File: config.mk
export PLATFORM = ihp-sg13g2
export DESIGN_NAME = ring_output_port
export DESIGN_NICKNAME = d
export VERILOG_FILES = /design/src/rtl/ring_output_port.sv
export SDC_FILE = /design/constraint.sdc
export NUM_CORES = 1
export LEC_CHECK = 0
export BUFFER_PORTS_ARGS = -buffer_cell sg13g2_buf_4
export CORE_UTILIZATION = 53
export CTS_CLUSTER_SIZE = 6
export DETAILED_ROUTE_END_ITERATION = 8
export PLACE_DENSITY = 0.82
export SYNTH_ARGS = -nofsm -noshare
export SYNTH_HDL_FRONTEND = slang
export SYNTH_SLANG_ARGS = --single-unit
File: constraint.sdc
create_clock -name clk -period 1.6 [get_ports clk]
set_input_delay 0.16 -clock clk [delete_from_list [all_inputs] [get_ports clk]]
set_output_delay 0.16 -clock clk [all_outputs]
set_load 0.005 [all_outputs]
File: src/rtl/ring_output_port.sv
// Ring output port: two phase-alternating one-entry slots feeding the next router.
// The fill VC is arbitrated between the upstream ring and the local PE each cycle.
module ring_output_port (
  input  logic        clk,
  input  logic        reset,
  input  logic        polarity,
  input  logic        ring_si,
  input  logic [63:0] ring_di,
  output logic        ring_ri,
  input  logic        pe_so,
  input  logic [63:0] pe_di_even,
  input  logic [63:0] pe_di_odd,
  output logic        pe_ro,
  output logic        pe_wr_en,
  output logic        link_so,
  output logic [63:0] link_do,
  input  logic        link_ri,
  output logic [15:0] inj_cnt
);

  logic [63:0] slot_even_q, slot_even_d;
  logic [63:0] slot_odd_q, slot_odd_d;
  logic        full_even_q, full_even_d;
  logic        full_odd_q, full_odd_d;
  logic        rr_even_q, rr_even_d;
  logic        rr_odd_q, rr_odd_d;
  logic [15:0] inj_cnt_q, inj_cnt_d;

  logic        full_f;
  logic        full_t;
  logic        rr_f;
  logic [63:0] data_t;
  logic        ring_req;
  logic        pe_req;
  logic [63:0] pe_data;
  logic        ring_gnt;
  logic        pe_gnt;
  logic [63:0] wr_data;
  logic        link_fire;

  // Fill VC is polarity itself; the transmit VC is always the other slot.
  assign full_f   = polarity ? full_odd_q : full_even_q;
  assign full_t   = polarity ? full_even_q : full_odd_q;
  assign rr_f     = polarity ? rr_odd_q : rr_even_q;
  assign data_t   = polarity ? slot_even_q : slot_odd_q;

  assign ring_req = ring_si && (ring_di[63] == polarity);
  assign pe_req   = pe_so;
  assign pe_data  = polarity ? pe_di_odd : pe_di_even;

  // rr_f = 0 favours the ring, 1 favours the PE when both request.
  assign ring_gnt  = !full_f && ring_req && (!pe_req || !rr_f);
  assign pe_gnt    = !full_f && pe_req && (!ring_req || rr_f);
  assign wr_data   = pe_gnt ? pe_data : ring_di;
  assign link_fire = full_t && link_ri;

  always_comb begin
    slot_even_d = slot_even_q;
    slot_odd_d  = slot_odd_q;
    full_even_d = full_even_q;
    full_odd_d  = full_odd_q;
    rr_even_d   = rr_even_q;
    rr_odd_d    = rr_odd_q;
    inj_cnt_d   = inj_cnt_q;

    if (ring_gnt || pe_gnt) begin
      if (polarity) begin
        slot_odd_d = wr_data;
        full_odd_d = 1'b1;
      end else begin
        slot_even_d = wr_data;
        full_even_d = 1'b1;
      end
    end

    // After a contended grant the loser gets priority next time.
    if (ring_req && pe_req && !full_f) begin
      if (polarity) rr_odd_d = ring_gnt;
      else          rr_even_d = ring_gnt;
    end

    // Transmit slot is never the fill slot, so these cannot collide.
    if (link_fire) begin
      if (polarity) full_even_d = 1'b0;
      else          full_odd_d  = 1'b0;
    end

    if (pe_gnt && (inj_cnt_q != 16'hFFFF)) inj_cnt_d = inj_cnt_q + 16'd1;
  end

  always_ff @(posedge clk) begin
    if (!reset) begin
      slot_even_q <= 64'h0;
      slot_odd_q  <= 64'h0;
      full_even_q <= 1'b0;
      full_odd_q  <= 1'b0;
      rr_even_q   <= 1'b0;
      rr_odd_q    <= 1'b0;
      inj_cnt_q   <= 16'h0;
    end else begin
      slot_even_q <= slot_even_d;
      slot_odd_q  <= slot_odd_d;
      full_even_q <= full_even_d;
      full_odd_q  <= full_odd_d;
      rr_even_q   <= rr_even_d;
      rr_odd_q    <= rr_odd_d;
      inj_cnt_q   <= inj_cnt_d;
    end
  end

  assign ring_ri  = !full_f && !(pe_req && rr_f);
  assign pe_ro    = !full_f;
  assign pe_wr_en = pe_gnt;
  assign link_so  = link_fire;
  assign link_do  = full_t ? data_t : 64'h0;
  assign inj_cnt  = inj_cnt_q;

endmodule

==> results.cfg, run 1 <==
[sta]
final.setup.tns_ps = 0
rsz0062_at_grt = false
maxClockFrequency_mhz = 672.9
max_fanout_violation_count = 1
hold_slack_ps = 29.51
timing.final.max_slew_violations = 0
finalWorstPathRequiredPeriod_ps = 1486
timing_worst_slew_pin_value_ps = 335.0
finClkSkew_ps = 5.431
final-hold-violation-count = 0
setup_viol = 0
max-slew-margin-rel_pct = 86.64
finalCritPeriodShare_pct = 92.88

[detailed_routing]
detail-route-antenna-nets = 0
remaining_drc_errors = 0
vias = 8711
drtPass1Iterations = 5
metal4_wirelength_um = 1371
detailroute.wirelength.metal3_um = 16940
routed_via_density = 5.431
drt-metal2-wl_um = 21870
route.detailed.wl_per_inst_um = 25.05
finalWirelength_um = 40180
drt-initial-drc-count = 389

[floorplan]
die-height_um = 205.4
ioPinCount = 282
floorplan.initialDensity_pct = 54.44
well_tap_count = 0
die-area_um2 = 42180
placementRows = 44
core-area_um2 = 28260
fp.dieW_um = 205.4

[critical_path]
arrival_ps = 1330
critical_path.n_buffers_inverters = 3
critical_path.max_fanout = 8
setup.worst_path.class = flip-flop to output pin
worst_setup_path_start_kind = flip-flop
worst_path_dominant_cell_family = buffers and inverters
worst_setup_path_end_kind = output pin
timing.critical_path.slowest_cell_delay_ps = 210
cpMaxStageDelayCell = dfrbpq_1
critical_path.cell_chain = and2_1 -> a21oi_2 -> buf_2 -> buf_1 -> nor2_1 -> buf_4
critical_path_required_ps = 1440

[cts]
numCtsBuffers = 49
cts.htree.levels = 5
clkTransAtPathRegs_ps = 20
cts_max_path_buffers = 3
insertion_delay_ps = 370
tritoncts_clock_tree = done
cts.root.buffer_cell = buf_8
clock_sinks = 148

[global_routing]
grt_pass1_vias = 9063
grtUsagemetal2_pct = 31.98
groute.layer.metal3.usage_pct = 19.37
pin_count_of_the_biggest_net_entering_global_routing = 17
grt-busiest-layer = Metal2
number_of_antenna_violations_at_the_first_check_in_global_routing = 0
grt.total_usage_pct = 12.60
grt_pass1_wl_um = 61750
global_route.usage.metal4_pct = 0.4113
globalRouteOverflowTotal = 0

[placed_design]
port_buffers = 281
dp_hpwl_um = 32280
routability_driven_placement_congestion_ratio = 0.5624

[run_status]
outcome = finished with violations
failing_checks = max-fanout violations

[flow_run]
max_cap_violations = 0

[yosys]
post_synth.cell_area_avg_um2 = 14.52
synth.cell_area_um2 = 15390
seq_area_frac_synth_pct = 47.12
synthDistinctLibCells = 31
yosys_warnings = 1
syn-instance-count = 1060
register_bit_total_from_synthesis = 148

[final_layout]
layout-drive-gt1-share_pct = 23.07
final_nets = 1792
antennaDiodeCount = 0
area_delta_synth_final_pct = 46.50

[power]
p_per_area_nw_per_um2 = 482.5
static-leakage-power_nw = 542.8
p_total_w = 0.01088
peak_vdd_ir_mv = 9.112

[worst_hold_path]
worst_min_delay_path_class = input port to flip-flop
## stage by stage
| step | instance area [µm²] | std cells | util (%) | setup WS, ps |
|---|---|---|---|---|
| global route | 22540 | 1604 | 79.76 | 13.56 |
| CTS | 22530 | 1604 | 79.73 | 3.840 |
| detailed placement | 20940 | 1542 | 74.09 | 116.4 |
| global placement | 20940 | 1542 | 74.09 | 210.4 |
| floorplan | 16450 | 1207 | - | 404.5 |
| finish | 22540 | 1604 | 79.76 | 114.0 |
## report_power, final
group          switching [W]  total (W)  internal [W]
combinational       0.000622    0.00120      0.000577
clock                0.00132    0.00430       0.00298
sequential         0.0000746    0.00538       0.00530
total                0.00201     0.0109       0.00886
## layout by cell type, fill, tap and decap left out, types with 9 or more instances in the layout
master | Yosys | layout
mux2_1 | 9 | 9
buf_8 | 6 | 43
a21oi_1 | 135 | 134
nand4_1 | 9 | 9
buf_4 | 12 | 288
buf_2 | 19 | 15
nor2_1 | 65 | 65
buf_16 | 0 | 16
and2_1 | 86 | 86
nor3_1 | 68 | 68
o21ai_1 | 195 | 195
nand2b_1 | 64 | 64
nor2b_1 | 13 | 13
buf_1 | 57 | 116
tiehi | 1 | 148
dfrbpq_1 | 148 | 148
inv_1 | 7 | 19
nand2_1 | 135 | 134
## sequential cells by signal, summed over array words and instances, names as in the netlist
register,cells
slot_odd_q,64
rr_odd_q,1
rr_even_q,1
slot_even_q,64
inj_cnt,16
full_even_q,1
full_odd_q,1
## worst paths after layout
check	startpoint	to	slack, ps	cells past startpoint
worst min-delay path	ring_di[40]	slot_odd_q[40]	30	3
worst max register to register	full_odd_q	slot_odd_q[46]	250	7
worst max-delay path	full_even_q	link_do[18]	110	6
worst min register to register	slot_even_q[58]	slot_even_q[58]	280	2
## area by class of cell
cell class / instances / area, µm²
Inverter: 9 / 52.62
Tie cell: 148 / 1074
Clock inverter: 12 / 65.32
Sequential cell: 148 / 7250
Multi-Input combinational cell: 808 / 7183
Timing Repair Buffer: 430 / 5411
Fill cell: 1213 / 5721
Clock buffer: 49 / 1504
## repair_timing
item,CTS,global route
endpoints found under the setup margin,4,42
resized for setup,1,2
endpoints found under the hold margin,1,0
hold buffers,1,0
setup buffers,0,0
## worst reg2reg max path, stage by stage, from the launching register on
cell and delay, ps:
dfrbpq_1 220, mux2_2 200, or2_1 160, buf_4 120
buf_1 150, nor3_1 140, a21oi_1 90, o21ai_1 130
## layer usage
metal	share of wire, %	vias up
Metal2	54	3869
Metal3	42	204
Metal1	-	4638
Metal4	3.4	0
Metal5	0	-
## cells by family (layout without fill, tap and decap cells)
family / count (synthesis) / after routing / synth area share, %
muxes: 10 / 10 / 1.191
and+or+nand+nor: 458 / 458 / 25.06
buffers and inverters: 103 / 500 / 6.203
xor gates and xnor gates: 8 / 8 / 0.7547
DFF: 148 / 148 / 47.12
AOI/OAI and AO/OA: 332 / 332 / 19.62
other: 1 / 148 / 0.04717
## synthesized netlist by cell type (all sizes together)
library cell	n	area share (%)
xor2	1	0.094
tiehi	1	0.047
buf	94	5.9
nand3	5	0.29
or2	4	0.24
o21ai	195	11
a21o	2	0.17
mux2	10	1.2
nand2b	64	3.8
nor4	4	0.42
and2	86	5.1
nor3	68	4.0
a21oi	135	8.0
xnor2	7	0.66
nor2b	13	0.77
or3	1	0.083
and3	1	0.083
inv	9	0.34
and4	1	0.094
nand4	9	0.64
nand3b	1	0.083
nor2	66	3.1
nand2	135	6.4
dfrbpq	148	47
(Power assumes the default switching activity.)
==> run 2, diff against run 1 <==
CORE_UTILIZATION = 57   (was 53)
PLACE_DENSITY = 0.88   (was 0.82)
clock period = 1.9 ns   (was 1.6 ns; I/O delays follow)
==> run 2 against run 1 <==
- the flow still finishes with violations (max-fanout violations)
- sequential power decreased by 16%
- register-to-register slack improved by 30 ps
- clock skew increased by 1.5 ps
- worst setup slack improved by 97 ps
- combinational power decreased by 18%
- utilization increased by 4.1 points
- count of clock-buffer cells in the layout unchanged
- wire length increased by 3.4%
- non-clock buffer count decreased by 7
- largest cell class unchanged
==> results.cfg, run 2 (same netlist as run 1, synthesis figures left out) <==
[floorplan]
core-area_um2 = 26600
well_tap_count = 0
die-height_um = 199.3
fp.dieW_um = 199.3
die-area_um2 = 39720
floorplan.initialDensity_pct = 57.83
ioPinCount = 282
placementRows = 43

[detailed_routing]
drt-initial-drc-count = 492
drtPass1Iterations = 4
vias = 9152
remaining_drc_errors = 0
route.detailed.wl_per_inst_um = 26.01
detail-route-antenna-nets = 0
finalWirelength_um = 41540
routed_via_density = 5.731

[global_routing]
number_of_antenna_violations_at_the_first_check_in_global_routing = 0
grt_pass1_wl_um = 63730
globalRouteOverflowTotal = 0
grt_pass1_vias = 9093
grt.total_usage_pct = 13.85
pin_count_of_the_biggest_net_entering_global_routing = 17

[critical_path]
critical_path_required_ps = 1710
cp-startpoint = full_even_q
worst-r2r-setup-slack_ps = 280
critical_path.reg2reg.startpoint = rr_even_q
setup.worst_path.class = flip-flop to output pin
rr_endpoint = slot_odd_q[50]
worst_setup_path_start_kind = flip-flop
worstRegToRegCells = 7
critPathCapture = link_do[26]
arrival_ps = 1500
critical_path.max_fanout = 8
worst_setup_path_end_kind = output pin

[placed_design]
routability_driven_placement_congestion_ratio = 0.5782
placement_cell_area_um2 = 20730
worst_setup_slack_post_dpl_ps = 266.2
dp_hpwl_um = 32510
port_buffers = 281

[sta]
timing.final.max_slew_violations = 0
final.setup.tns_ps = 0
maxClockFrequency_mhz = 592.1
finClkSkew_ps = 6.941
finalCritPeriodShare_pct = 88.89
finalWorstPathRequiredPeriod_ps = 1689
hold_slack_ps = 58.89
final-hold-violation-count = 0
setup_viol = 0
max-slew-margin-rel_pct = 83.25
timing_worst_slew_pin_value_ps = 420.0
rsz0062_at_grt = false
worst_setup_margin_ps = 211.1
max_fanout_violation_count = 1

[run_status]
outcome = finished with violations
failing_checks = max-fanout violations

[final_layout]
n_fill_cell = 1049
finalInstanceArea_um2 = 22320
area_delta_synth_final_pct = 45.04
antennaDiodeCount = 0
multi_input_logic_area_um2 = 7174
area.sequential_um2 = 7250
mostFrequentLayoutCells = 284 x buf_4, 195 x o21ai_1, 148 x dfrbpq_1, 148 x tiehi
final_nets = 1785
layout-drive-gt1-share_pct = 22.10
final_common_cell = buf_4

[cts]
clock_sinks = 148
cts.htree.levels = 5
cts_resized = 0
numCtsBuffers = 49
cts.root.buffer_cell = buf_8
tritoncts_clock_tree = done
insertion_delay_ps = 370
cts_max_path_buffers = 3
clkTransAtPathRegs_ps = 30

[power]
p_per_area_nw_per_um2 = 409.4
p_total_w = 0.009136
peak_vdd_ir_mv = 17.25
static-leakage-power_nw = 455.8

[flow_run]
max_cap_violations = 0

[worst_hold_path]
min-delay-start = ring_di[36]
worst_min_delay_path_class = input port to flip-flop
## run 2: cell types whose count changed in the layout (fill, tap and decap cells not counted), sizes merged
cell / before / now
buf: 478 / 471
## run 2: worst min path at each step
stage / endpoint / slack [ps] / depth (start not counted)
global placement: slot_even_q[45] / 270 / 2
finish: slot_odd_q[36] / 60 / 3
global route: slot_odd_q[35] / 40 / 3
floorplan: slot_even_q[0] / 260 / 2
detailed placement: slot_even_q[48] / 270 / 2
CTS: slot_even_q[36] / 30 / 3
## run 2: what timing repair did
item                       CTS  global route
setup endpoints to repair    0             0
hold endpoints to repair     1             0
setup buffers                0             0
hold buffers                 1             0
## run 2: cell type report
type,instances,area share (%)
tie cells,148,4.813
clock inverters,12,0.2927
clock buffers,49,6.740
inverters,9,0.2358
flip-flops and latches,148,32.49
repair buffers,423,23.28
multi-input cells,808,32.15
## run 2: per-stage QoR
step | instances | util, %
2_1_floorplan | 1207 | -
3_3_place_gp | 1535 | 77.92
3_5_place_dp | 1535 | 77.92
4_1_cts | 1597 | 83.88
5_1_grt | 1597 | 83.88
6_report | 1597 | 83.88
## run 2: worst max-delay path, stage by stage (launching register included)
cell and delay (ps):
dfrbpq_1 210, and2_1 90, a21oi_1 300, buf_4 240, buf_2 140, nor2_1 70
buf_4 80
## run 2: power by group
part / internal, W / switching, W
Clock: 0.00251 / 0.00111
Sequential: 0.00446 / 0.0000659
Combinational: 0.000455 / 0.000532
## run 2: routing by layer
metal / up-vias / routed length [µm] / share of wire [%] / GRT usage (%)
Metal1: 4629 / - / - / -
Metal2: 4210 / 23370 / 56 / 37.58
Metal3: 313 / 16630 / 40 / 19.59
Metal4: 0 / 1540 / 3.7 / 0.1902
Metal5: - / 0 / 0 / 0
==> run 3, diff against run 2 <==
ABC_CLOCK_PERIOD_IN_PS = 1900   (was not set)
PLACE_DENSITY = 0.85   (was 0.88)
==> run 3 against run 2 <==
- the flow still finishes with violations (max-fanout violations)
- largest cell class unchanged
- via count fell by 3.4%
- design area rose by 0.11%
- sequential power barely moved
- worst setup slack got worse by 10 ps
- global-route usage fell by 0.89 points
==> results.cfg, run 3 (same netlist as run 1, synthesis figures left out) <==
[run_status]
outcome = finished with violations
failing_checks = max-fanout violations

[detailed_routing]
routed_via_density = 5.542
metal4_wirelength_um = 1268
vias = 8845
drt-metal2-wl_um = 21610
route.detailed.wl_per_inst_um = 24.76
drt-initial-drc-count = 390
drtPass1Iterations = 4
remaining_drc_errors = 0
detail-route-antenna-nets = 0
finalWirelength_um = 39520
detailroute.wirelength.metal3_um = 16620

[sta]
max-slew-margin-rel_pct = 83.36
setup_viol = 0
finalCritPeriodShare_pct = 89.43
max_fanout_violation_count = 1
timing_worst_slew_pin_value_ps = 417.2
maxClockFrequency_mhz = 588.5
final.setup.tns_ps = 0
timing.final.max_slew_violations = 0
rsz0062_at_grt = false
finalWorstPathRequiredPeriod_ps = 1699
final-hold-violation-count = 0
finClkSkew_ps = 6.629

[cts]
hold_buffers = 0
insertion_delay_ps = 370
clkTransAtPathRegs_ps = 30
cts.htree.levels = 5
cts_max_path_buffers = 3
numCtsBuffers = 49
clock_sinks = 148
tritoncts_clock_tree = done
cts.root.buffer_cell = buf_8

[worst_hold_path]
min-delay-start = ring_di[27]
worst_min_delay_path_class = input port to flip-flop
min_path_cells = 3
hold_end = slot_even_q[27]

[placed_design]
routability_driven_placement_congestion_ratio = 0.5798
dp_hpwl_um = 31080
port_buffers = 281
dp_cells = 1535

[floorplan]
well_tap_count = 0
fp.dieW_um = 199.3
die-height_um = 199.3
die-area_um2 = 39720
floorplan.initialDensity_pct = 57.83
placementRows = 43
core-area_um2 = 26600
ioPinCount = 282

[critical_path]
worstRegToRegCells = 7
worst_setup_path_start_kind = flip-flop
worst_setup_path_end_kind = output pin
timing.critical_path.slowest_cell_delay_ps = 200
critical_path.n_buffers_inverters = 4
arrival_ps = 1510
critical_path_required_ps = 1710
critical_path.reg2reg.startpoint = rr_even_q
cpMaxStageDelayCell = dfrbpq_1
cp-startpoint = full_even_q
rr_endpoint = slot_odd_q[42]
cp.depth = 7
setup.worst_path.class = flip-flop to output pin
critical_path.max_fanout = 8
worst-r2r-setup-slack_ps = 420
critical_path.cell_chain = and2_1 -> a21oi_2 -> buf_2 -> buf_8 -> buf_1 -> nor2_1 -> buf_4
worst_path_dominant_cell_family = buffers and inverters

[global_routing]
grt_pass1_vias = 8911
grt-busiest-layer = Metal2
globalRouteOverflowTotal = 0
groute.layer.metal3.usage_pct = 19.54
pin_count_of_the_biggest_net_entering_global_routing = 17
number_of_antenna_violations_at_the_first_check_in_global_routing = 0
grt.total_usage_pct = 12.96
grt_pass1_wl_um = 60240
global_route.usage.metal4_pct = 0
grtUsagemetal2_pct = 33.81

[final_layout]
antennaDiodeCount = 0
final_nets = 1784
util_after_layout_pct = 83.97
area_delta_synth_final_pct = 45.20
layout-drive-gt1-share_pct = 22.56
layoutNonFillerInstCount = 1596
mostFrequentLayoutCells = 283 x buf_4, 195 x o21ai_1, 148 x dfrbpq_1, 148 x tiehi
final_common_cell = buf_4

[power]
peak_vdd_ir_mv = 6.217
pwr-share-clk_pct = 39.7
share_seq_of_total_power_pct = 49.6
net-switching-power_w = 0.001691
power.internal_w = 0.007439
sw_frac_of_total_pct = 18.52
p_comb_share_pct = 10.7
static-leakage-power_nw = 450.1
p_per_area_nw_per_um2 = 408.7

[flow_run]
max_cap_violations = 0
-- run 3: area by class of cell --
class	instances	area (µm²)
clock buffer	49	1504
clock inverter	12	65.32
fill	1080	4264
inverter	9	52.62
multi-input combinational	808	7183
sequential	148	7250
tie	148	1074
timing repair buffer	422	5211
-- run 3: metrics by stage --
step	cell area (µm²)	hold slack (ps)	setup WS [ps]	total power, W
floorplan	16450	261.6	674.5	0.005059
global placement	20750	269.7	305.1	0.005490
detailed placement	20760	275.0	98.17	0.005515
CTS	22340	38.75	49.23	0.009131
global route	22340	40.98	63.34	0.009386
finish	22340	58.40	200.8	0.009131
-- run 3: worst reg2reg max path, stage by stage, from the launching register on --
cell and delay (ps):
dfrbpq_1 210, or3_1 180, a21o_1 210, nand2_2 150, buf_2 170, buf_2 150, a21oi_1 130, o21ai_1 140
-- run 3: routing by layer --
metal / vias up / part of all wire, %
Metal1: 4621 / -
Metal4: 2 / 3.2
Metal5: - / 0.048
Metal3: 242 / 42
Metal2: 3980 / 55
-- run 3: power groups by stage --
stage	Combinational [W]	Clock (W)	Sequential, W
CTS	0.000970	0.00363	0.00453
global placement	0.000937	0	0.00455
global route	0.00108	0.00377	0.00454
detailed placement	0.000956	0	0.00456
floorplan	0.000521	0	0.00454
finish	0.000981	0.00362	0.00453
-- run 3: worst max path at each step --
| stage | endpoint | slack, ps |
|---|---|---|
| 3_5_place_dp | link_do[11] | 100 |
| 3_3_place_gp | slot_even_q[34] | 310 |
| 2_1_floorplan | inj_cnt[6] | 670 |
| 6_report | link_do[11] | 200 |
| 4_1_cts | pe_wr_en | 50 |
| 5_1_grt | link_do[9] | 60 |
-- run 3: repair_timing --
item                                    4_1_cts  5_1_grt
setup buffers                                 0        0
endpoints found under the setup margin        8        1
gates resized for setup                       1        1
pin swaps                                     0        0
